This run uses the IHP SG13G2 PDK with a modified .lib file. The gates' delay, capacitance and power values were changed, so the results differ from those of the original IHP SG13G2. The other PDK files (.lef, .gds, wire RC) are unchanged.

===== config.mk =====
export PLATFORM = ihp-sg13g2
export DESIGN_NAME = regdst_hazard_scheduler_flat
export DESIGN_NICKNAME = d
export VERILOG_FILES = /design/src/rtl/regdst_hazard_scheduler_if.sv /design/src/rtl/regdst_hazard_scheduler.sv /design/src/flat_wrapper.sv
export SDC_FILE = /design/constraint.sdc
export NUM_CORES = 1
export LEC_CHECK = 0
export BUFFER_PORTS_ARGS = -buffer_cell sg13g2_buf_4
export CORE_MARGIN = 20
export CORE_UTILIZATION = 40
export DETAILED_ROUTE_END_ITERATION = 6
export HOLD_SLACK_MARGIN = 0.1
export LIB_FILES = /design/modified/sg13g2_stdcell_typ_1p20V_25C.lib
export PLACE_DENSITY = 0.6
export SLEW_MARGIN = 10
export SYNTH_ARGS = -nofsm -noshare
export SYNTH_HDL_FRONTEND = slang
export SYNTH_SLANG_ARGS = --single-unit

===== constraint.sdc =====
create_clock -name clk -period 2.8 [get_ports clk]
set_clock_uncertainty 0.15 [all_clocks]
set_input_delay 0.14 -clock clk [delete_from_list [all_inputs] [get_ports clk]]
set_output_delay 0.14 -clock clk [all_outputs]
set_load 0.05 [all_outputs]

===== src/rtl/regdst_hazard_scheduler_if.sv =====
// Bundle of decode-side handshake and hazard/writeback signals for the
// regdst hazard scheduler.
//   master: decode stage / environment. Drives the issue fields and flush, and
//           receives ready, stall, forwarding selects, the writeback port,
//           illegal_op and stall_cnt.
//   slave : the scheduler. Mirror image of master.
interface regdst_hazard_scheduler_if #(
    parameter int ADDR_W = 5,
    parameter int CNT_W  = 16
);
    logic              issue_valid;
    logic              issue_ready;
    logic [1:0]        regdst_op;
    logic              writes_reg;
    logic              is_load;
    logic [ADDR_W-1:0] rs;
    logic [ADDR_W-1:0] rt;
    logic [ADDR_W-1:0] rd;
    logic              uses_rs;
    logic              uses_rt;
    logic              flush;
    logic              stall;
    logic [1:0]        fwd_a_sel;
    logic [1:0]        fwd_b_sel;
    logic              wb_we;
    logic [ADDR_W-1:0] wb_dst;
    logic              illegal_op;
    logic [CNT_W-1:0]  stall_cnt;

    modport master (
        output issue_valid, regdst_op, writes_reg, is_load, rs, rt, rd,
               uses_rs, uses_rt, flush,
        input  issue_ready, stall, fwd_a_sel, fwd_b_sel, wb_we, wb_dst,
               illegal_op, stall_cnt
    );

    modport slave (
        input  issue_valid, regdst_op, writes_reg, is_load, rs, rt, rd,
               uses_rs, uses_rt, flush,
        output issue_ready, stall, fwd_a_sel, fwd_b_sel, wb_we, wb_dst,
               illegal_op, stall_cnt
    );
endinterface


===== src/rtl/regdst_hazard_scheduler.sv =====
// Destination-register sequencing and hazard resolution for a 5-stage CPU.
// Each accepted instruction gets a destination tag (rt, rd or RA_REG) that
// flows EX -> MEM -> WB. The tags drive operand forwarding selects, the
// load-use stall and the registered register-file write port.
// Ports:
//   clk   - rising-edge clock
//   rst_n - synchronous active-low reset
//   bus   - slave side of regdst_hazard_scheduler_if (issue fields, flush,
//           ready/stall, fwd_a_sel/fwd_b_sel, wb_we/wb_dst, illegal_op,
//           stall_cnt)
module regdst_hazard_scheduler #(
    parameter int ADDR_W = 5,
    parameter int RA_REG = 31,
    parameter int CNT_W  = 16
) (
    input logic                      clk,
    input logic                      rst_n,
    regdst_hazard_scheduler_if.slave bus
);
    localparam int STAGES = 2;  // vld_pipe index: 0=EX, 1=MEM, 2=WB

    typedef struct packed {
        logic              wr;
        logic              is_load;
        logic [ADDR_W-1:0] dst;
    } tag_t;

    logic [STAGES:0]   vld_pipe;
    tag_t              ex_tag, mem_tag, wb_tag;
    logic [ADDR_W-1:0] ex_rs, ex_rt;
    logic              ex_uses_rs, ex_uses_rt;

    logic [ADDR_W-1:0] new_dst;
    logic              new_wr;
    logic              load_use, stall, accept;
    logic              wb_we, illegal_op;
    logic [ADDR_W-1:0] wb_dst;
    logic [CNT_W-1:0]  stall_cnt;

    always_comb begin
        new_dst = '0;
        case (bus.regdst_op)
            2'd0:    new_dst = bus.rt;
            2'd1:    new_dst = bus.rd;
            2'd2:    new_dst = ADDR_W'(RA_REG);
            default: new_dst = '0;
        endcase
    end
    assign new_wr = bus.writes_reg & (bus.regdst_op != 2'd3);

    // A load in EX has no result until WB, so a dependent in decode must
    // wait one cycle; after that the load sits in WB and forwards normally.
    assign load_use = vld_pipe[0] & ex_tag.wr & ex_tag.is_load & (ex_tag.dst != '0) &
                      ((bus.uses_rs & (bus.rs == ex_tag.dst)) |
                       (bus.uses_rt & (bus.rt == ex_tag.dst)));
    assign stall  = bus.issue_valid & load_use;
    assign accept = bus.issue_valid & ~stall & ~bus.flush;

    // MEM is checked first so the younger producer wins.
    function automatic logic [1:0] fwd_sel(input logic use_src, input logic [ADDR_W-1:0] src);
        if (!vld_pipe[0] || !use_src || src == '0)
            return 2'd0;
        if (vld_pipe[1] && mem_tag.wr && mem_tag.dst == src)
            return 2'd1;
        if (vld_pipe[2] && wb_tag.wr && wb_tag.dst == src)
            return 2'd2;
        return 2'd0;
    endfunction

    assign bus.stall       = stall;
    assign bus.issue_ready = ~stall & ~bus.flush;
    assign bus.fwd_a_sel   = fwd_sel(ex_uses_rs, ex_rs);
    assign bus.fwd_b_sel   = fwd_sel(ex_uses_rt, ex_rt);
    assign bus.wb_we       = wb_we;
    assign bus.wb_dst      = wb_dst;
    assign bus.illegal_op  = illegal_op;
    assign bus.stall_cnt   = stall_cnt;

    always_ff @(posedge clk) begin
        if (!rst_n) begin
            vld_pipe   <= '0;
            ex_tag     <= '0;
            mem_tag    <= '0;
            wb_tag     <= '0;
            ex_rs      <= '0;
            ex_rt      <= '0;
            ex_uses_rs <= 1'b0;
            ex_uses_rt <= 1'b0;
            wb_we      <= 1'b0;
            wb_dst     <= '0;
            illegal_op <= 1'b0;
            stall_cnt  <= '0;
        end else begin
            // The pipe never freezes; flush kills the entry leaving EX.
            vld_pipe <= {vld_pipe[1], vld_pipe[0] & ~bus.flush, accept};
            wb_tag   <= mem_tag;
            mem_tag  <= ex_tag;
            if (accept) begin
                ex_tag     <= '{wr: new_wr, is_load: bus.is_load, dst: new_dst};
                ex_rs      <= bus.rs;
                ex_rt      <= bus.rt;
                ex_uses_rs <= bus.uses_rs;
                ex_uses_rt <= bus.uses_rt;
            end

            wb_we <= vld_pipe[2] & wb_tag.wr & (wb_tag.dst != '0);
            if (vld_pipe[2] && wb_tag.wr && wb_tag.dst != '0)
                wb_dst <= wb_tag.dst;

            illegal_op <= accept & (bus.regdst_op == 2'd3);

            if (stall && !bus.flush && !(&stall_cnt))
                stall_cnt <= stall_cnt + 1'b1;
        end
    end
endmodule


===== src/flat_wrapper.sv =====
// flat-port wrapper written by rule: the top's interface ports become plain ports
module regdst_hazard_scheduler_flat 
#(
    parameter int ADDR_W = 5,
    parameter int RA_REG = 31,
    parameter int CNT_W  = 16
)
  (clk, rst_n, bus_issue_valid, bus_regdst_op, bus_writes_reg, bus_is_load, bus_rs, bus_rt, bus_rd, bus_uses_rs, bus_uses_rt, bus_flush, bus_issue_ready, bus_stall, bus_fwd_a_sel, bus_fwd_b_sel, bus_wb_we, bus_wb_dst, bus_illegal_op, bus_stall_cnt);
  regdst_hazard_scheduler_if #(.ADDR_W(ADDR_W), .CNT_W(CNT_W)) bus_i ();
  input logic clk;
  input logic rst_n;
  input wire logic [$bits(bus_i.issue_valid)-1:0] bus_issue_valid;
  input wire logic [$bits(bus_i.regdst_op)-1:0] bus_regdst_op;
  input wire logic [$bits(bus_i.writes_reg)-1:0] bus_writes_reg;
  input wire logic [$bits(bus_i.is_load)-1:0] bus_is_load;
  input wire logic [$bits(bus_i.rs)-1:0] bus_rs;
  input wire logic [$bits(bus_i.rt)-1:0] bus_rt;
  input wire logic [$bits(bus_i.rd)-1:0] bus_rd;
  input wire logic [$bits(bus_i.uses_rs)-1:0] bus_uses_rs;
  input wire logic [$bits(bus_i.uses_rt)-1:0] bus_uses_rt;
  input wire logic [$bits(bus_i.flush)-1:0] bus_flush;
  output wire logic [$bits(bus_i.issue_ready)-1:0] bus_issue_ready;
  output wire logic [$bits(bus_i.stall)-1:0] bus_stall;
  output wire logic [$bits(bus_i.fwd_a_sel)-1:0] bus_fwd_a_sel;
  output wire logic [$bits(bus_i.fwd_b_sel)-1:0] bus_fwd_b_sel;
  output wire logic [$bits(bus_i.wb_we)-1:0] bus_wb_we;
  output wire logic [$bits(bus_i.wb_dst)-1:0] bus_wb_dst;
  output wire logic [$bits(bus_i.illegal_op)-1:0] bus_illegal_op;
  output wire logic [$bits(bus_i.stall_cnt)-1:0] bus_stall_cnt;
  assign bus_i.issue_valid = bus_issue_valid;
  assign bus_i.regdst_op = bus_regdst_op;
  assign bus_i.writes_reg = bus_writes_reg;
  assign bus_i.is_load = bus_is_load;
  assign bus_i.rs = bus_rs;
  assign bus_i.rt = bus_rt;
  assign bus_i.rd = bus_rd;
  assign bus_i.uses_rs = bus_uses_rs;
  assign bus_i.uses_rt = bus_uses_rt;
  assign bus_i.flush = bus_flush;
  assign bus_issue_ready = bus_i.issue_ready;
  assign bus_stall = bus_i.stall;
  assign bus_fwd_a_sel = bus_i.fwd_a_sel;
  assign bus_fwd_b_sel = bus_i.fwd_b_sel;
  assign bus_wb_we = bus_i.wb_we;
  assign bus_wb_dst = bus_i.wb_dst;
  assign bus_illegal_op = bus_i.illegal_op;
  assign bus_stall_cnt = bus_i.stall_cnt;
  regdst_hazard_scheduler #(.ADDR_W(ADDR_W), .RA_REG(RA_REG), .CNT_W(CNT_W)) u_core (.clk(clk), .rst_n(rst_n), .bus(bus_i));
endmodule

===== ihp-sg13g2_excerpts/config.mk =====
# Excerpt of ihp-sg13g2/config.mk
# The design's config.mk overrides what is set with ?=.
export DONT_USE_CELLS += \
sg13g2_lgcp_1 \
sg13g2_sighold \
sg13g2_slgcp_1 \
sg13g2_dfrbp_2
export MIN_ROUTING_LAYER    ?= Metal2
export MAX_ROUTING_LAYER    ?= Metal5

===== ihp-sg13g2_excerpts/tech.lef =====
# Excerpt of ihp-sg13g2/lef/sg13g2_tech.lef
LAYER Metal1
  TYPE ROUTING ;
  DIRECTION HORIZONTAL ;
  PITCH 0.42 ;
  WIDTH 0.16 ;
END Metal1
LAYER Metal2
  TYPE ROUTING ;
  DIRECTION VERTICAL ;
  PITCH 0.48 ;
  WIDTH 0.20 ;
END Metal2
LAYER Metal3
  TYPE ROUTING ;
  DIRECTION HORIZONTAL ;
  PITCH 0.42 ;
  WIDTH 0.20 ;
END Metal3
LAYER Metal4
  TYPE ROUTING ;
  DIRECTION VERTICAL ;
  PITCH 0.48 ;
  WIDTH 0.20 ;
END Metal4
LAYER Metal5
  TYPE ROUTING ;
  DIRECTION HORIZONTAL ;
  PITCH 0.42 ;
  WIDTH 0.20 ;
END Metal5
# Excerpt of ihp-sg13g2/lef/sg13g2_stdcell.lef
SITE CoreSite
  CLASS CORE ;
  SIZE 0.48 BY 3.78 ;
END CoreSite

===== ihp-sg13g2_excerpts/setRC.tcl =====
# Excerpt of ihp-sg13g2/setRC.tcl
# kohm/um and pF/um, for estimates until the routed wires are extracted.
set_layer_rc -layer Metal2 -resistance 2.53519E-03 -capacitance 1.69121E-04
set_layer_rc -layer Metal3 -resistance 1.54329E-03 -capacitance 1.82832E-04
set_layer_rc -layer Metal4 -resistance 6.31424E-04 -capacitance 1.66454E-04
set_layer_rc -layer Metal5 -resistance 6.84051E-04 -capacitance 8.57431E-05
set_wire_rc -signal -resistance 2.07259E-03 -capacitance 1.73072E-04
set_wire_rc -clock -resistance 2.48603E-03 -capacitance 1.44812E-04

===== ihp-sg13g2_excerpts/modified/cells.lib =====
/* modified .lib (not the original values) */
/* An excerpt, not the whole library; the values are the modified ones that the flow read. Cells:
   for some kinds of gate, the type with the most total area after synthesis of the first run. Some
   cells of the worst setup path after layout of the first run are included. Delay tables are given
   for some arcs of that path, cut to the rows and columns near its slews and loads. Of an arc's
   conditions, only those that set its delay on the path are kept. Further tables are examples, with
   their first few index points only. Other cells, attributes and tables are omitted. */
/* /design/modified/sg13g2_stdcell_typ_1p20V_25C.lib (modified) */
library (sg13g2_stdcell_typ_1p20V_25C) {
  delay_model : table_lookup;
  capacitive_load_unit (1,pf);
  leakage_power_unit : "1pW";
  time_unit : "1ns";
  voltage_unit : "1V";
  input_threshold_pct_fall : 50;
  input_threshold_pct_rise : 50;
  nom_voltage : 1.2;
  output_threshold_pct_fall : 50;
  output_threshold_pct_rise : 50;
  slew_lower_threshold_pct_fall : 20;
  slew_lower_threshold_pct_rise : 20;
  slew_upper_threshold_pct_fall : 80;
  slew_upper_threshold_pct_rise : 80;
  power_lut_template (POWER_7x7ds1) {
    variable_1 : input_transition_time;
    variable_2 : total_output_net_capacitance;
  }
  lu_table_template (TIMING_DELAY_7x7ds1) {
    variable_1 : input_net_transition;
    variable_2 : total_output_net_capacitance;
  }
  power_lut_template (passive_POWER_7x1ds1) {
    variable_1 : input_transition_time;
  }
  cell (sg13g2_a21oi_1) {
    area : 9.072;
    cell_leakage_power : 106.464;
    pin (Y) {
      direction : "output";
      function : "!((A1*A2)+B1)";
      max_capacitance : 0.3;
    }
    pin (A1) {
      direction : "input";
      capacitance : 0.00403865;
    }
    pin (A2) {
      direction : "input";
      capacitance : 0.00408632;
    }
    pin (B1) {
      direction : "input";
      capacitance : 0.00385691;
    }
  }
  cell (sg13g2_a22oi_1) {
    area : 10.8486;
    pin (Y) {
      direction : "output";
      function : "!((A1*A2)+(B1*B2))";
      max_capacitance : 0.3;
      timing () {
        related_pin : "A1";
        timing_sense : negative_unate;
        timing_type : combinational;
        when : "(A2 * B1)";
        cell_fall (TIMING_DELAY_7x7ds1) {
          index_1 ("0.0966, 0.174");
          index_2 ("0.039, 0.0648");
          values ( \
            "0.246306, 0.351995", \
            "0.286968, 0.394017" \
          );
        }
      }
    }
    pin (A1) {
      direction : "input";
      capacitance : 0.00415884;
    }
    pin (A2) {
      direction : "input";
      capacitance : 0.00414822;
    }
    pin (B1) {
      direction : "input";
      capacitance : 0.00407075;
    }
    pin (B2) {
      direction : "input";
      capacitance : 0.00404062;
    }
  }
  cell (sg13g2_and2_1) {
    area : 9.072;
    cell_leakage_power : 126.601;
    pin (X) {
      direction : "output";
      function : "(A*B)";
      max_capacitance : 0.3;
      timing () {
        related_pin : "A";
        timing_sense : positive_unate;
        timing_type : combinational;
        cell_rise (TIMING_DELAY_7x7ds1) {
          index_1 ("0.0186, 0.0966");
          index_2 ("0.001, 0.0234");
          values ( \
            "0.0570158, 0.116171", \
            "0.084699, 0.144691" \
          );
        }
      }
    }
    pin (A) {
      direction : "input";
      capacitance : 0.0029748;
    }
    pin (B) {
      direction : "input";
      capacitance : 0.00296726;
    }
  }
  cell (sg13g2_buf_1) {
    area : 7.2576;
    cell_leakage_power : 59.5712;
    pin (X) {
      direction : "output";
      function : "A";
      max_capacitance : 0.3;
      timing () {
        related_pin : "A";
        timing_sense : positive_unate;
        timing_type : combinational;
        cell_rise (TIMING_DELAY_7x7ds1) {
          index_1 ("0.0186, 0.0966, 0.174");
          index_2 ("0.0234, 0.039");
          values ( \
            "0.0945583, 0.130291", \
            "0.122367, 0.158157", \
            "0.140039, 0.175761" \
          );
        }
      }
    }
    pin (A) {
      direction : "input";
      capacitance : 0.00289714;
    }
  }
  cell (sg13g2_dfrbpq_1) {
    area : 48.9888;
    cell_leakage_power : 306.31;
    pin (Q) {
      direction : "output";
      function : "IQ";
      max_capacitance : 0.3;
      timing () {
        related_pin : "CLK";
        timing_sense : non_unate;
        timing_type : rising_edge;
        cell_rise (TIMING_DELAY_7x7ds1) {
          index_1 ("0.0186, 0.0966");
          index_2 ("0.0234, 0.039");
          values ( \
            "0.270298, 0.323144", \
            "0.316836, 0.369823" \
          );
        }
      }
    }
    pin (CLK) {
      direction : "input";
      capacitance : 0.00310204;
      internal_power () {
        rise_power (passive_POWER_7x1ds1) {
          index_1 ("0.0186, 0.0966");
          values ( \
            "0.013698, 0.013219" \
          );
        }
      }
    }
    pin (D) {
      direction : "input";
      capacitance : 0.00158997;
    }
    pin (RESET_B) {
      direction : "input";
      capacitance : 0.00569706;
    }
    ff (IQ,IQN) {
      clear : "RESET_B'";
      clocked_on : "CLK";
      next_state : "D";
    }
  }
  cell (sg13g2_inv_1) {
    area : 5.4432;
    cell_leakage_power : 32.1316;
    pin (Y) {
      direction : "output";
      function : "!(A)";
      max_capacitance : 0.3;
      timing () {
        related_pin : "A";
        timing_sense : negative_unate;
        timing_type : combinational;
        cell_rise (TIMING_DELAY_7x7ds1) {
          index_1 ("0.0186, 0.0966, 0.174");
          index_2 ("0.001, 0.0234, 0.039");
          values ( \
            "0.0265285, 0.109517, 0.165297", \
            "0.0513851, 0.164319, 0.222321", \
            "0.0638025, 0.207729, 0.272496" \
          );
        }
      }
    }
    pin (A) {
      direction : "input";
      capacitance : 0.00372769;
    }
  }
  cell (sg13g2_mux2_1) {
    area : 18.144;
    cell_leakage_power : 155.194;
    pin (X) {
      direction : "output";
      function : "(!S*A0)+(S*A1)";
      max_capacitance : 0.3;
      timing () {
        related_pin : "A0";
        timing_sense : positive_unate;
        timing_type : combinational;
        cell_rise (TIMING_DELAY_7x7ds1) {
          index_1 ("0.0186, 0.0966, 0.174");
          index_2 ("0.001, 0.0234");
          values ( \
            "0.0692086, 0.131073", \
            "0.100319, 0.162475", \
            "0.121489, 0.184428" \
          );
        }
      }
    }
    pin (A0) {
      direction : "input";
      capacitance : 0.00244688;
    }
    pin (A1) {
      direction : "input";
      capacitance : 0.00253846;
    }
    pin (S) {
      direction : "input";
      capacitance : 0.00444427;
    }
  }
  cell (sg13g2_nand2_1) {
    area : 7.2576;
    cell_leakage_power : 56.0595;
    pin (Y) {
      direction : "output";
      function : "!(A*B)";
      max_capacitance : 0.3;
      internal_power () {
        related_pin : "B";
        rise_power (POWER_7x7ds1) {
          index_1 ("0.0186, 0.0966");
          index_2 ("0.001, 0.0234, 0.039");
          values ( \
            "0.00205242, 0.00220766, 0.00218169", \
            "0.00189191, 0.00206443, 0.00206989" \
          );
        }
      }
    }
    pin (A) {
      direction : "input";
      capacitance : 0.00259734;
    }
    pin (B) {
      direction : "input";
      capacitance : 0.00268031;
    }
  }
  cell (sg13g2_nand3_1) {
    area : 9.072;
    pin (Y) {
      direction : "output";
      function : "!(A*B*C)";
      max_capacitance : 0.3;
      timing () {
        related_pin : "C";
        timing_sense : negative_unate;
        timing_type : combinational;
        cell_fall (TIMING_DELAY_7x7ds1) {
          index_1 ("0.0186, 0.0966, 0.174, 0.3294");
          index_2 ("0.001, 0.0234");
          values ( \
            "0.0531505, 0.179037", \
            "0.0770904, 0.2081", \
            "0.0928968, 0.23267", \
            "0.114622, 0.274749" \
          );
        }
      }
    }
    pin (A) {
      direction : "input";
      capacitance : 0.00259179;
    }
    pin (B) {
      direction : "input";
      capacitance : 0.00270854;
    }
    pin (C) {
      direction : "input";
      capacitance : 0.00268125;
    }
  }
  cell (sg13g2_nor2_1) {
    area : 7.2576;
    cell_leakage_power : 60.5342;
    pin (Y) {
      direction : "output";
      function : "!(A+B)";
      max_capacitance : 0.3;
    }
    pin (A) {
      direction : "input";
      capacitance : 0.00370963;
    }
    pin (B) {
      direction : "input";
      capacitance : 0.00356125;
    }
  }
  cell (sg13g2_nor4_2) {
    area : 21.7728;
    pin (Y) {
      direction : "output";
      function : "!(A+B+C+D)";
      max_capacitance : 0.6;
      timing () {
        related_pin : "B";
        timing_sense : negative_unate;
        timing_type : combinational;
        cell_rise (TIMING_DELAY_7x7ds1) {
          index_1 ("0.0186, 0.0966");
          index_2 ("0.001, 0.0468");
          values ( \
            "0.130874, 0.468887", \
            "0.16208, 0.501727" \
          );
        }
      }
    }
    pin (A) {
      direction : "input";
      capacitance : 0.00702583;
    }
    pin (B) {
      direction : "input";
      capacitance : 0.00697494;
    }
    pin (C) {
      direction : "input";
      capacitance : 0.00691991;
    }
    pin (D) {
      direction : "input";
      capacitance : 0.00675144;
    }
  }
  cell (sg13g2_o21ai_1) {
    area : 9.072;
    cell_leakage_power : 86.1152;
    pin (Y) {
      direction : "output";
      function : "!((A1+A2)*B1)";
      max_capacitance : 0.3;
      timing () {
        related_pin : "B1";
        timing_sense : negative_unate;
        timing_type : combinational;
        when : "(!A1 * A2)";
        cell_rise (TIMING_DELAY_7x7ds1) {
          index_1 ("0.0186, 0.0966");
          index_2 ("0.001, 0.0234, 0.039");
          values ( \
            "0.0290945, 0.115288, 0.173328", \
            "0.0554911, 0.163454, 0.222756" \
          );
        }
      }
    }
    pin (A1) {
      direction : "input";
      capacitance : 0.00337155;
    }
    pin (A2) {
      direction : "input";
      capacitance : 0.0033406;
    }
    pin (B1) {
      direction : "input";
      capacitance : 0.00320963;
    }
  }
  cell (sg13g2_or4_1) {
    area : 14.5152;
    cell_leakage_power : 95.5639;
    pin (X) {
      direction : "output";
      function : "(A+B+C+D)";
      max_capacitance : 0.3;
      timing () {
        related_pin : "A";
        timing_sense : positive_unate;
        timing_type : combinational;
        cell_rise (TIMING_DELAY_7x7ds1) {
          index_1 ("0.0186, 0.0966, 0.174");
          index_2 ("0.001, 0.0234, 0.039");
          values ( \
            "0.0587685, 0.119356, 0.157797", \
            "0.0962481, 0.156703, 0.195157", \
            "0.122147, 0.183676, 0.22199" \
          );
        }
      }
    }
    pin (A) {
      direction : "input";
      capacitance : 0.00323481;
    }
    pin (B) {
      direction : "input";
      capacitance : 0.00312144;
    }
    pin (C) {
      direction : "input";
      capacitance : 0.00308049;
    }
    pin (D) {
      direction : "input";
      capacitance : 0.00297786;
    }
  }
  cell (sg13g2_tiehi) {
    area : 7.2576;
    cell_leakage_power : 29.6137;
    pin (L_HI) {
      direction : "output";
      function : "1";
    }
  }
  cell (sg13g2_xnor2_1) {
    area : 14.5152;
    cell_leakage_power : 212.296;
    pin (Y) {
      direction : "output";
      function : "!(A^B)";
      max_capacitance : 0.3;
      internal_power () {
        related_pin : "B";
        rise_power (POWER_7x7ds1) {
          index_1 ("0.0186, 0.0966, 0.174");
          index_2 ("0.001, 0.0234");
          values ( \
            "0.00875013, 0.00871376", \
            "0.00837922, 0.00855263", \
            "0.00838536, 0.00856797" \
          );
        }
      }
    }
    pin (A) {
      direction : "input";
      capacitance : 0.0075332;
    }
    pin (B) {
      direction : "input";
      capacitance : 0.00681834;
    }
  }
  cell (sg13g2_xor2_1) {
    area : 14.5152;
    pin (X) {
      direction : "output";
      function : "(A^B)";
      max_capacitance : 0.3;
      timing () {
        related_pin : "A";
        timing_sense : non_unate;
        timing_type : combinational;
        cell_fall (TIMING_DELAY_7x7ds1) {
          index_1 ("0.0966, 0.174");
          index_2 ("0.001, 0.0234, 0.039");
          values ( \
            "0.0608427, 0.14638, 0.199925", \
            "0.0766324, 0.173195, 0.228926" \
          );
        }
      }
    }
    pin (A) {
      direction : "input";
      capacitance : 0.00769866;
    }
    pin (B) {
      direction : "input";
      capacitance : 0.00688172;
    }
  }
}

The following results are with the modified .lib, not the original.
=== Use of the excerpt's cells after synthesis of the first run ===
{| class="wikitable"
|+ Cells by type
! cell !! number !! total area (sq um)
|-
| dfrbpq_1 || 57 || 2792.4
|-
| xnor2_1 || 23 || 333.8
|-
| nand2_1 || 37 || 268.5
|-
| and2_1 || 24 || 217.7
|-
| o21ai_1 || 22 || 199.6
|-
| nand3_1 || 18 || 163.3
|-
| a21oi_1 || 17 || 154.2
|-
| xor2_1 || 10 || 145.2
|-
| nor2_1 || 19 || 137.9
|-
| mux2_1 || 6 || 108.9
|-
| or4_1 || 6 || 87.1
|-
| buf_1 || 11 || 79.8
|-
| nor4_2 || 2 || 43.5
|-
| inv_1 || 7 || 38.1
|-
| a22oi_1 || 3 || 32.5
|-
| tiehi || 1 || 7.3
|-
| types not in the excerpt (12) || 58 || 596.9
|-
| all cells || 321 || 5406.8
|}

=== Slew, load and delay along the final worst setup path of the first run ===
With extracted wires. A load is pins plus wire; the timer also models wire resistance, so a delay can differ from the table's value at that load.

* Path type: register to register
* Clock arrival at the launching flip-flop: 0.2865 ns

{| class="wikitable"
|+ Arc by arc
! cell !! arc !! edges !! wire delay to the input (ns) !! input slew (ns) !! fanout !! load (pF) !! cell delay (ns) !! output arrival (ns)
|-
| dfrbpq_1 || CLK -> Q || rise -> rise || 0.0000 || 0.0247 || 5 || 0.0299 || 0.2959 || 0.5824
|-
| xor2_1 || A -> X || rise -> fall || 0.0004 || 0.1549 || 1 || 0.0116 || 0.1173 || 0.7000
|-
| nor4_2 || B -> Y || fall -> rise || 0.0002 || 0.0803 || 1 || 0.0048 || 0.1838 || 0.8840
|-
| a22oi_1 || A1 -> Y || rise -> fall || 0.0000 || 0.1305 || 6 || 0.0410 || 0.2713 || 1.1554
|-
| o21ai_1 || A1 -> Y || fall -> rise || 0.0008 || 0.2545 || 2 || 0.0073 || 0.1986 || 1.3548
|-
| buf_1 || A -> X || rise -> rise || 0.0000 || 0.1404 || 8 || 0.0336 || 0.1555 || 1.5104
|-
| buf_1 || A -> X || rise -> rise || 0.0002 || 0.1170 || 8 || 0.0366 || 0.1572 || 1.6677
|-
| nand3_1 || C -> Y || rise -> fall || 0.0002 || 0.1270 || 1 || 0.0036 || 0.0986 || 1.7665
|-
| o21ai_1 || B1 -> Y || fall -> rise || 0.0000 || 0.0571 || 1 || 0.0024 || 0.0483 || 1.8148
|-
| dlygate4sd3_1 || A -> X || rise -> rise || 0.0000 || 0.0742 || 1 || 0.0028 || 0.3119 || 2.1267
|}

* Arrival time: 2.1267 ns
* Required time: 2.7976 ns
* Path slack: 0.6709 ns

The following results are with the modified .lib, not the original.
==> results.txt, run 1 <==
----------------------------------------------------
[Status]
  Status ... complete, but fails checks
  Violated checks ... fanout limit

[Floorplan]
  Die width ... 156 um
  Placement row count ... 30
  Floorplan die height ... 156 um
  I/O pin total ... 54
  Core outline area ... 0.0131 mm^2
  Initial Utilization ... about two fifths
  Die Outline Area ... 0.0244 mm^2
  # Taps ... 0

[Critical path]
  Type of element launching the critical path ... flop
  Highest net fanout along the worst path ... 8
  Arrival time reported for the critical path endpoint ... 2.13 ns
  Crit. path cell count ... 9
  Beginning of the worst register-to-register path ... u_core.ex_tag[4]
  End point of the critical path ... u_core.ex_tag[5]
  CP Capture Type ... flop
  Register-to-register setup slack ... 0.67 ns
  Dominant delay contributor by cell family on the critical path ... buffers and inverters
  Max stage delay on crit path ... 0.31 ns
  Classification of the worst setup path ... flop to flop
  Critical-path cell with the highest stage delay ... dlygate4sd3_1
  Worst path cell trace ... xor2_1 -> nor4_2 -> a22oi_1 -> o21ai_1 -> buf_1 -> buf_1 -> nand3_1 -> o21ai_1 -> dlygate4sd3_1
  Number of cells on the worst reg-to-reg path ... 9
  Critical Path RT ... 2.80 ns
  Setup crit start ... u_core.ex_tag[4]
  Endpoint of the worst register-to-register path ... u_core.ex_tag[5]
  CP Buf/Inv Count ... 3

[Placed design]
  Placer congestion estimate ... 0.506
  Post-Place Cells ... 434
  Placed cell areas ... 0.00660 mm^2
  PortBufs ... 53
  Worst-case setup slack after placement ... about 0.85 ns
  DP Wirelength ... 7.88 mm

[Cells and area]
  Fraction of the core area covered by cells at the end of the flow ... 57.3%
  Final #Nets ... 506
  Footprint of the multi-input gates ... 0.00243 mm^2
  Post-synthesis to final-layout area growth ... 39.0%
  Number of antenna diodes ... 0
  Fill cell instance count of the final layout ... ~700
  Final instance count without filler cells ... 486
  Share of final-layout standard cells stronger than drive strength 1 ... 16.7%
  Post-route design area ... about 0.0075 mm^2
  Register Area ... roughly 0.0028 mm^2

[Drt]
  Number of remaining DRC errors ... 0
  Total vias in the final route ... 2,500
  Drt wl/cell ... 21.2 um
  Total length of routed wires ... ~10 mm
  Average via count per standard cell ... 5.14
  Final antenna-violating net count ... 0
  First-pass iteration count of the detailed router ... 4
  Detailed router's first-iteration violation count ... 90

[Synth]
  Seq/Total Area, Yosys ... just over 50%
  Main area contributors after synthesis ... dfrbpq_1, xnor2_1, nand2_1
  Most numerous cell in the Yosys netlist ... dfrbpq_1
  Synth Register Bits ... 57
  Synth Cell Area ... ~0.0054 mm^2
  Area share of the largest cell type after synthesis ... 51.6%
  Cell variety after synth ... 28
  Most frequent cells after synthesis ... dfrbpq_1, nand2_1, and2_1
  Dominant cell type by area after synthesis ... dfrbpq_1
  Ys Warns ... 1
  Average cell area after synthesis ... 16.8 um^2
  Cells after synthesis ... between 300 and 400
  Most used flip-flop cell after synthesis ... dfrbpq_1

[Timing]
  Achievable Freq ... 470 MHz
  Setup ws final ... 0.671 ns
  Transition time of the tightest slew-check pin ... 0.365 ns
  Tmin final ... roughly 2.1 ns
  Final sum of negative setup slack ... 0 ns
  Slew Limit Fails ... 0
  Max-fanout violation count ... 1
  Crit share post-route ... around three quarters
  RSZ-0062 raised after global routing ... false
  Fin. Hold Viols ... 0
  Number of setup violations in the final report ... 0
  Slew headroom ... 85.5%
  Hold WS ... roughly 0.16 ns

[Clocking]
  Insertion delay to the later sink of the worst-skew pair ... 0.29 ns
  TritonCTS buffer count ... 17
  Clock edge transition at the registers on the reported setup and hold paths ... 0.03 ns
  CTS root buffer ... buf_4
  Number of sinks on the clock net ... 57
  TritonCTS clock tree ... built
  Number of levels in the clock H-tree ... 4
  Maximum clock path buffer count ... 2
  Post-CTS Resized ... 0

[Run]
  Max_cap viols ... 0

[Pwr]
  Power per unit of standard cell area ... 288 mW/mm^2
  Static power due to leakage ... 215 nW
  Power consumption ... 2.16 mW
  Worst ir drop on vdd ... ~4.7 mV

[Global routing]
  First-pass GRT wire length ... 16.5 mm
  Gr usage total ... approximately 6.1%
  Global-route congestion overflow total ... 0
  Vias in the first global route ... about 2,600
  Pin count of the biggest net entering global routing ... 17
  Number of antenna violations at the first check in global routing ... 0

[Hold path]
  Worst hold-check path type ... flop to flop

----------------------------------------------------
[worst min-delay path by stage]
stage                         endpoint  slack (ns)  cells after the start               start
floorplan            u_core.mem_tag[6]        0.09                      1               rst_n
global placement      u_core.wb_tag[6]        0.14                      1   u_core.mem_tag[6]
detailed placement    u_core.wb_tag[6]        0.15                      1   u_core.mem_tag[6]
CTS                 u_core.vld_pipe[2]        0.15                      1  u_core.vld_pipe[1]
global route        u_core.vld_pipe[2]        0.16                      1  u_core.vld_pipe[1]
finish              u_core.vld_pipe[2]        0.16                      1  u_core.vld_pipe[1]
[flip-flops by register name, indices dropped and copies added (netlist names)]
| name | flops |
|---|---|
| u_core.bus.stall_cnt | 16 |
| u_core.ex_tag | 7 |
| u_core.mem_tag | 6 |
| u_core.wb_tag | 6 |
| u_core.bus.wb_dst | 5 |
| u_core.ex_rs | 5 |
| u_core.ex_rt | 5 |
| u_core.vld_pipe | 3 |
| u_core.bus.illegal_op | 1 |
| u_core.bus.wb_we | 1 |
| u_core.ex_uses_rs | 1 |
| u_core.ex_uses_rt | 1 |
[timing repair]
action                                  4_1_cts  5_1_grt
endpoints found under the hold margin        31        0
endpoints found under the setup margin        0        0
setup buffers                                 0        0
hold buffers                                 28        0
[cells in the final DEF, fill, tap and decap left out]
| master | n |
|---|---|
| nand2_1 | 37 |
| mux2_1 | 6 |
| nor2b_1 | 1 |
| nand4_1 | 8 |
| buf_1 | 21 |
| nor3_1 | 12 |
| inv_1 | 7 |
| a22oi_1 | 3 |
| xnor2_1 | 23 |
| nor2_1 | 19 |
| tiehi | 57 |
| or3_1 | 1 |
| nand2b_1 | 14 |
| or4_1 | 6 |
| or3_2 | 1 |
| dlygate4sd3_1 | 28 |
| and3_1 | 3 |
| nor3_2 | 1 |
| nor4_2 | 2 |
| buf_4 | 54 |
| buf_8 | 16 |
| and4_1 | 3 |
| o21ai_1 | 22 |
| xor2_1 | 10 |
| nand3_1 | 18 |
| nor4_1 | 7 |
| dfrbpq_1 | 57 |
| a21oi_1 | 17 |
| buf_2 | 7 |
| and2_1 | 24 |
| or2_1 | 1 |
[logic make-up (layout without fill, tap and decap cells)]
logic type / count (synthesis) / count (layout) / synth area share [%]
buffers and inverters: 24 / 133 / 3.19
and+or+nand+nor: 158 / 158 / 27.0
other: 1 / 57 / 0.134
AOI/OAI and AO/OA: 42 / 42 / 7.15
muxes: 6 / 6 / 2.01
xor gates and xnor gates: 33 / 33 / 8.86
DFF: 57 / 57 / 51.6
[power by group]
group / total (mW) / switching [mW] / internal, mW
combinational: 0.125 / 0.0641 / 0.0610
clock: 0.628 / 0.271 / 0.357
sequential: 1.41 / 0.0152 / 1.40
total: 2.16 / 0.350 / 1.81
[metal layers]
metal	track usage (%)	wire, um
Metal5	0	0
Metal3	9.60	4470
Metal2	15.5	5680
Metal4	0	163
[final cells by class]
type	instances	share of cell area, %
Sequential cell	57	37.2
Clock buffer	24	6.06
Multi-Input combinational cell	239	32.4
Timing Repair Buffer	102	18.4
Tie cell	57	5.51
Inverter	7	0.507
Note: power is estimated with default switching activity, not from simulation.
==> run 2: changes to the inputs <==
- clock period: 2.8 -> 2 ns (I/O delays scaled with it)
The following results are with the modified .lib, not the original.
==> results.txt, run 2 (synthesis gave the netlist of run 1 again) <==
----------------------------------------------------
[Status]
  Status ... complete, but fails checks
  Violated checks ... fanout limit

[Timing]
  Achievable Freq ... 554 MHz (+18%)
  Hold WS ... 0.131 ns (-0.0246 ns)
  Crit share post-route ... 90.3% (+14 points)
  Fin. Hold Viols ... 0 (unchanged)
  Tmin final ... 1.81 ns (-0.322 ns)
  Setup ws final ... 0.193 ns (-0.478 ns)
  Slew Limit Fails ... 0 (unchanged)
  Transition time of the tightest slew-check pin ... 0.354 ns (-0.0109 ns)
  Max-fanout violation count ... 1 (unchanged)
  Final sum of negative setup slack ... 0 ns (unchanged)
  Number of setup violations in the final report ... 0 (unchanged)
  RSZ-0062 raised after global routing ... false
  Slew headroom ... 85.9% (+0.44 points)

[Global routing]
  Gr usage total ... 6.15% (+0.050 points)
  Pin count of the biggest net entering global routing ... 17 (unchanged)
  Global-route congestion overflow total ... 0 (unchanged)
  Vias in the first global route ... 2,689 (+1.6%)
  Number of antenna violations at the first check in global routing ... 0 (unchanged)
  First-pass GRT wire length ... 16.7 mm (+1.6%)

[Pwr]
  Worst ir drop on vdd ... 5.01 mV (+6.6%)
  Power consumption ... 3.04 mW (+41%)
  Power per unit of standard cell area ... 399 mW/mm^2 (+38%)
  Static power due to leakage ... 212 nW (-1.2%)

[Cells and area]
  Final #Nets ... 515 (+1.8%)
  Register bank with the most flops ... u_core.bus.stall_cnt
  Flip-flop count of the largest register after layout ... 16 (unchanged)
  Footprint of the multi-input gates ... 0.00243 mm^2 (unchanged)
  Register Area ... 0.00279 mm^2 (unchanged)
  Fraction of the core area covered by cells at the end of the flow ... 58.2% (+0.94 points)
  Regs by FF count ... u_core.bus.stall_cnt x16, u_core.ex_tag x7
  Share of final-layout standard cells stronger than drive strength 1 ... 16.8% (+0.10 points)
  Post-synthesis to final-layout area growth ... 41.2%
  Final instance count without filler cells ... 495 (+1.9%)
  Fill cell instance count of the final layout ... 717 (-0.28%)
  Number of antenna diodes ... 0 (unchanged)
  Most frequent cells in the layout ... dfrbpq_1, tiehi, buf_4, nand2_1, dlygate4sd3_1
  Post-route design area ... 0.00764 mm^2 (+1.6%)

[Floorplan]
  Die width ... 156 um (unchanged)
  # Taps ... 0 (unchanged)
  Die Outline Area ... 0.0244 mm^2 (unchanged)
  Placement row count ... 30 (unchanged)
  Initial Utilization ... 41.2% (unchanged)
  Floorplan die height ... 156 um (unchanged)
  I/O pin total ... 54 (unchanged)
  Core outline area ... 0.0131 mm^2 (unchanged)

[Clocking]
  Maximum clock path buffer count ... 2 (unchanged)
  Number of sinks on the clock net ... 57 (unchanged)
  Number of levels in the clock H-tree ... 4 (unchanged)
  CTS root buffer ... buf_4
  TritonCTS clock tree ... built
  Clock edge transition at the registers on the reported setup and hold paths ... 0.03 ns (about the same)
  Post-CTS Resized ... 0 (unchanged)
  TritonCTS buffer count ... 17 (unchanged)
  Insertion delay to the later sink of the worst-skew pair ... 0.29 ns (about the same)

[Critical path]
  Highest net fanout along the worst path ... 7 (-1)
  Number of cells on the worst reg-to-reg path ... 8 (-1)
  Critical Path RT ... 2.00 ns (-0.80 ns)
  Type of element launching the critical path ... flop
  CP Capture Type ... flop
  Setup crit start ... u_core.ex_tag[2]
  Endpoint of the worst register-to-register path ... u_core.ex_tag[5]
  Register-to-register setup slack ... 0.19 ns (-0.48 ns)
  Classification of the worst setup path ... flop to flop
  End point of the critical path ... u_core.ex_tag[5]
  Arrival time reported for the critical path endpoint ... 1.80 ns (-0.33 ns)
  Beginning of the worst register-to-register path ... u_core.ex_tag[2]

[Placed design]
  PortBufs ... 53 (unchanged)
  Placer congestion estimate ... 0.507 (+0.24%)
  Placed cell areas ... 0.00663 mm^2 (+0.38%)
  Worst-case setup slack after placement ... 0.278 ns (-0.572 ns)
  Post-Place Cells ... 437 (+0.69%)
  DP Wirelength ... 7.92 mm (+0.54%)

[Drt]
  Detailed router's first-iteration violation count ... 101 (+12%)
  Drt wl/cell ... 21.2 um (about the same)
  Sum of Metal4 wire segment lengths after detailed routing ... 103 um (-37%)
  Metal3 Wirelength ... 4.54 mm (+1.7%)
  Average via count per standard cell ... 5.16 (+0.26%)
  Total length of routed wires ... 10.5 mm (+1.8%)
  Wire length the detailed router placed on Metal2 ... 5.84 mm (+2.8%)
  Total vias in the final route ... 2,553 (+2.1%)
  Top routing layer in use ... Metal5
  First-pass iteration count of the detailed router ... 4 (unchanged)
  Number of remaining DRC errors ... 0 (unchanged)
  Final antenna-violating net count ... 0 (unchanged)

[Run]
  Max_cap viols ... 0 (unchanged)

[Hold path]
  Worst hold-check path type ... primary input to flop

----------------------------------------------------
-- run 2: repair_timing --
| action | 4_1_cts | 5_1_grt |
|---|---|---|
| hold endpoints to repair | 45 | 0 |
| setup buffers | 0 | 0 |
| hold buffers | 34 | 0 |
-- run 2: layout make-up --
cell class | count | share of cell area [%]
Clock buffer | 24 | 5.96
Inverter | 7 | 0.499
Multi-Input combinational cell | 239 | 31.9
Sequential cell | 57 | 36.6
Tie cell | 57 | 5.42
Timing Repair Buffer | 111 | 19.7
-- run 2: how the worst min path moves through the flow --
stage / from / to / slack, ns / depth (start not counted)
final: bus_regdst_op[1] / u_core.ex_tag[3] / 0.13 / 6
after global placement: bus_writes_reg / u_core.ex_tag[6] / 0.13 / 3
after CTS: bus_regdst_op[1] / u_core.ex_tag[3] / 0.11 / 6
after floorplan: rst_n / u_core.mem_tag[6] / 0.05 / 1
after detailed placement: bus_rt[2] / u_core.ex_rt[2] / 0.14 / 3
after global routing: bus_rs[1] / u_core.ex_rs[1] / 0.15 / 4
-- run 2: worst max-delay path: stages, from the launching register on --
cell and delay, ns:
dfrbpq_1 0.30, xor2_1 0.12, nor4_2 0.20, a22oi_1 0.14, o21ai_1 0.13, buf_1 0.15, nand3_1 0.10, o21ai_1 0.05
dlygate4sd3_1 0.31
-- run 2: power by group --
group | internal, mW | switching (mW)
clock network | 0.500 | 0.385
registers | 1.95 | 0.0216
logic | 0.0908 | 0.0921
total | 2.55 | 0.499
-- run 2: metal layers --
| layer | up-vias | GRT usage, % |
|---|---|---|
| Metal4 | 2 | 0 |
| Metal1 | 1428 | - |
| Metal3 | 21 | 9.61 |
| Metal5 | - | 0 |
| Metal2 | 1102 | 15.7 |
==> run 3: changes to the inputs <==
--- a/config.mk
+++ b/config.mk
@@ -9,3 +9,3 @@
 export CORE_MARGIN = 20
-export CORE_UTILIZATION = 40
+export CORE_UTILIZATION = 30
 export DETAILED_ROUTE_END_ITERATION = 6
@@ -13,3 +13,3 @@
 export LIB_FILES = /design/modified/sg13g2_stdcell_typ_1p20V_25C.lib
-export PLACE_DENSITY = 0.6
+export PLACE_DENSITY = 0.47
 export SLEW_MARGIN = 10
--- a/constraint.sdc
+++ b/constraint.sdc
@@ -4,2 +4,2 @@
 set_output_delay 0.1 -clock clk [all_outputs]
-set_load 0.05 [all_outputs]
+set_load 0.02 [all_outputs]
The following results are with the modified .lib, not the original.
==> results.txt, run 3 (synthesis gave the netlist of run 1 again) <==
----------------------------------------------------
[Critical path]
  Classification of the worst setup path ... flop to flop
  Dominant delay contributor by cell family on the critical path ... buffers and inverters
  Critical-path cell with the highest stage delay ... dlygate4sd3_1
  Number of cells on the worst reg-to-reg path ... 8 (unchanged)
  Type of element launching the critical path ... flop
  Critical Path RT ... 2.00 ns (about the same)
  Crit. path cell count ... 8 (unchanged)
  Arrival time reported for the critical path endpoint ... 1.85 ns (+0.05 ns)
  CP Buf/Inv Count ... 3 (+1)
  CP Capture Type ... flop
  Library cell appearing most often on the critical path ... o21ai_1
  Max stage delay on crit path ... 0.32 ns (about the same)
  Worst path cell trace ... xor2_1 -> nor4_2 -> a22oi_1 -> o21ai_1 -> buf_2 -> buf_1 -> o21ai_1 -> dlygate4sd3_1
  Register-to-register setup slack ... 0.15 ns (-0.04 ns)
  Highest net fanout along the worst path ... 8 (+1)

[Clocking]
  Clock edge transition at the registers on the reported setup and hold paths ... 0.03 ns (about the same)
  Number of sinks on the clock net ... 57 (unchanged)
  TritonCTS clock tree ... built
  TritonCTS buffer count ... 17 (unchanged)
  Number of levels in the clock H-tree ... 4 (unchanged)
  CTS root buffer ... buf_4
  Maximum clock path buffer count ... 2 (unchanged)
  Insertion delay to the later sink of the worst-skew pair ... 0.29 ns (about the same)

[Pwr]
  Worst ir drop on vdd ... 4.31 mV (-14%)
  NetSw ... 504 uW (+0.97%)
  Clk network pwr share ... 29.3% (+0.2 points)
  Power per unit of standard cell area ... 402 mW/mm^2 (+0.80%)
  Logic gate share of total power ... 5.8% (-0.2 points)
  Fraction of power spent switching nets ... 16.5% (+0.15 points)
  Internal Dissipation ... 2.54 mW (-0.10%)
  Sequential Power Share ... 64.9% (about the same)
  Static power due to leakage ... 342 nW (+61%)

[Global routing]
  Global-route congestion overflow total ... 0 (unchanged)
  Vias in the first global route ... 2,706 (+0.63%)
  Pin count of the biggest net entering global routing ... 17 (unchanged)
  First-pass GRT wire length ... 17.5 mm (+4.7%)
  Gr usage total ... 5.14% (-1.0 points)
  Number of antenna violations at the first check in global routing ... 0 (unchanged)

[Timing]
  Hold WS ... 0.153 ns (+0.0211 ns)
  RSZ-0062 raised after global routing ... false
  Fin. Hold Viols ... 0 (unchanged)
  Max-fanout violation count ... 1 (unchanged)
  Tmin final ... 1.85 ns (+0.0401 ns)
  Final sum of negative setup slack ... 0 ns (unchanged)
  Slew headroom ... 85.6% (-0.25 points)
  Achievable Freq ... 542 MHz (-2.2%)
  Crit share post-route ... 92.3% (+2.0 points)
  Transition time of the tightest slew-check pin ... 0.360 ns (+0.00638 ns)
  Setup ws final ... 0.153 ns (-0.0401 ns)
  Slew Limit Fails ... 0 (unchanged)
  Number of setup violations in the final report ... 0 (unchanged)

[Floorplan]
  Initial Utilization ... 31.4% (-9.8 points)
  Core outline area ... 0.0172 mm^2 (+31%)
  Die Outline Area ... 0.0304 mm^2 (+24%)
  # Taps ... 0 (unchanged)
  I/O pin total ... 54 (unchanged)
  Die width ... 174 um (+12%)
  Placement row count ... 34 (+13%)
  Floorplan die height ... 174 um (+12%)

[Status]
  Violated checks ... fanout limit
  Status ... complete, but fails checks

[Drt]
  Total vias in the final route ... 2,477 (-3.0%)
  Final antenna-violating net count ... 0 (unchanged)
  Total length of routed wires ... 11.0 mm (+5.3%)
  Average via count per standard cell ... 5.02 (-2.6%)
  Drt wl/cell ... 22.4 um (+5.7%)
  Number of remaining DRC errors ... 0 (unchanged)
  Detailed router's first-iteration violation count ... 56 (-45%)
  First-pass iteration count of the detailed router ... 4 (unchanged)

[Hold path]
  Worst hold-check path type ... primary input to flop
  Number of cells on the worst hold path ... 4 (-2)

[Cells and area]
  Fraction of the core area covered by cells at the end of the flow ... 44.1% (-14 points)
  Commonest non-fill, non-tap cell in the layout ... tiehi
  Footprint of the multi-input gates ... 0.00243 mm^2 (unchanged)
  Post-synthesis to final-layout area growth ... 40.2%
  Register bank with the most flops ... u_core.bus.stall_cnt
  Regs by FF count ... u_core.bus.stall_cnt x16, u_core.ex_tag x7
  Most frequent cells in the layout ... tiehi, buf_4, dfrbpq_1, nand2_1, dlygate4sd3_1
  Flip-flop count of the largest register after layout ... 16 (unchanged)
  Register Area ... 0.00280 mm^2 (+0.19%)
  Final #Nets ... 513 (-0.39%)
  Number of antenna diodes ... 0 (unchanged)
  Fill cell instance count of the final layout ... 1,065 (+49%)
  Share of final-layout standard cells stronger than drive strength 1 ... 17.4% (+0.68 points)

[Placed design]
  Worst-case setup slack after placement ... 0.225 ns (-0.0535 ns)
  PortBufs ... 53 (unchanged)
  Placer congestion estimate ... 0.519 (+2.4%)
  DP Wirelength ... 8.47 mm (+6.9%)

[Run]
  Max_cap viols ... 0 (unchanged)

----------------------------------------------------
run 3: repair_timing:
item                                    4_1_cts  5_1_grt
hold endpoints to repair                     33        0
resized for setup                             0        4
hold buffers                                 29        0
setup buffers                                 0        1
endpoints found under the setup margin        0        1
run 3: power by group through the flow:
| stage | Sequential, mW | Combinational [mW] | Clock [mW] |
|---|---|---|---|
| floorplan | 1.99 | 0.0966 | 0 |
| global placement | 1.99 | 0.148 | 0 |
| detailed placement | 1.99 | 0.148 | 0 |
| CTS | 1.98 | 0.177 | 0.923 |
| global route | 1.98 | 0.197 | 0.972 |
| finish | 1.98 | 0.177 | 0.893 |
run 3: final timing paths:
check	to	from
hold / removal	u_core.ex_tag[5]	bus_is_load
hold reg to reg	u_core.wb_tag[6]	u_core.mem_tag[6]
setup reg to reg	u_core.ex_tag[6]	u_core.ex_tag[3]
setup / recovery	u_core.ex_tag[6]	u_core.ex_tag[3]
run 3: cell type report:
class | count | share of cell area [%]
clock buffer | 24 | 6.01
inverter | 7 | 0.503
multi-input combinational | 239 | 32.1
sequential | 57 | 36.9
tie | 57 | 5.46
timing repair buffer | 109 | 19.0
run 3: worst register-to-register path: cells and delay by family, from the launching register on:
kind	cells	stage delay, ns
simple gates	1	0.17
compound gates	3	0.38
xor+xnor	1	0.12
flops	1	0.30
buf+inv	3	0.59
run 3: routing by layer:
metal   wire (um)  track usage [%]
Metal2       6050             12.5
Metal3       4960             8.52
Metal4         39                0
Metal5          0                0
run 3: metrics by stage:
stage / instances / total power [mW] / cell area [um^2]
floorplan: 377 / 2.08 / 5810
finish: 493 / 3.05 / 7580
detailed placement: 439 / 2.14 / 6640
global placement: 439 / 2.14 / 6640
CTS: 492 / 3.08 / 7570
global route: 493 / 3.15 / 7580
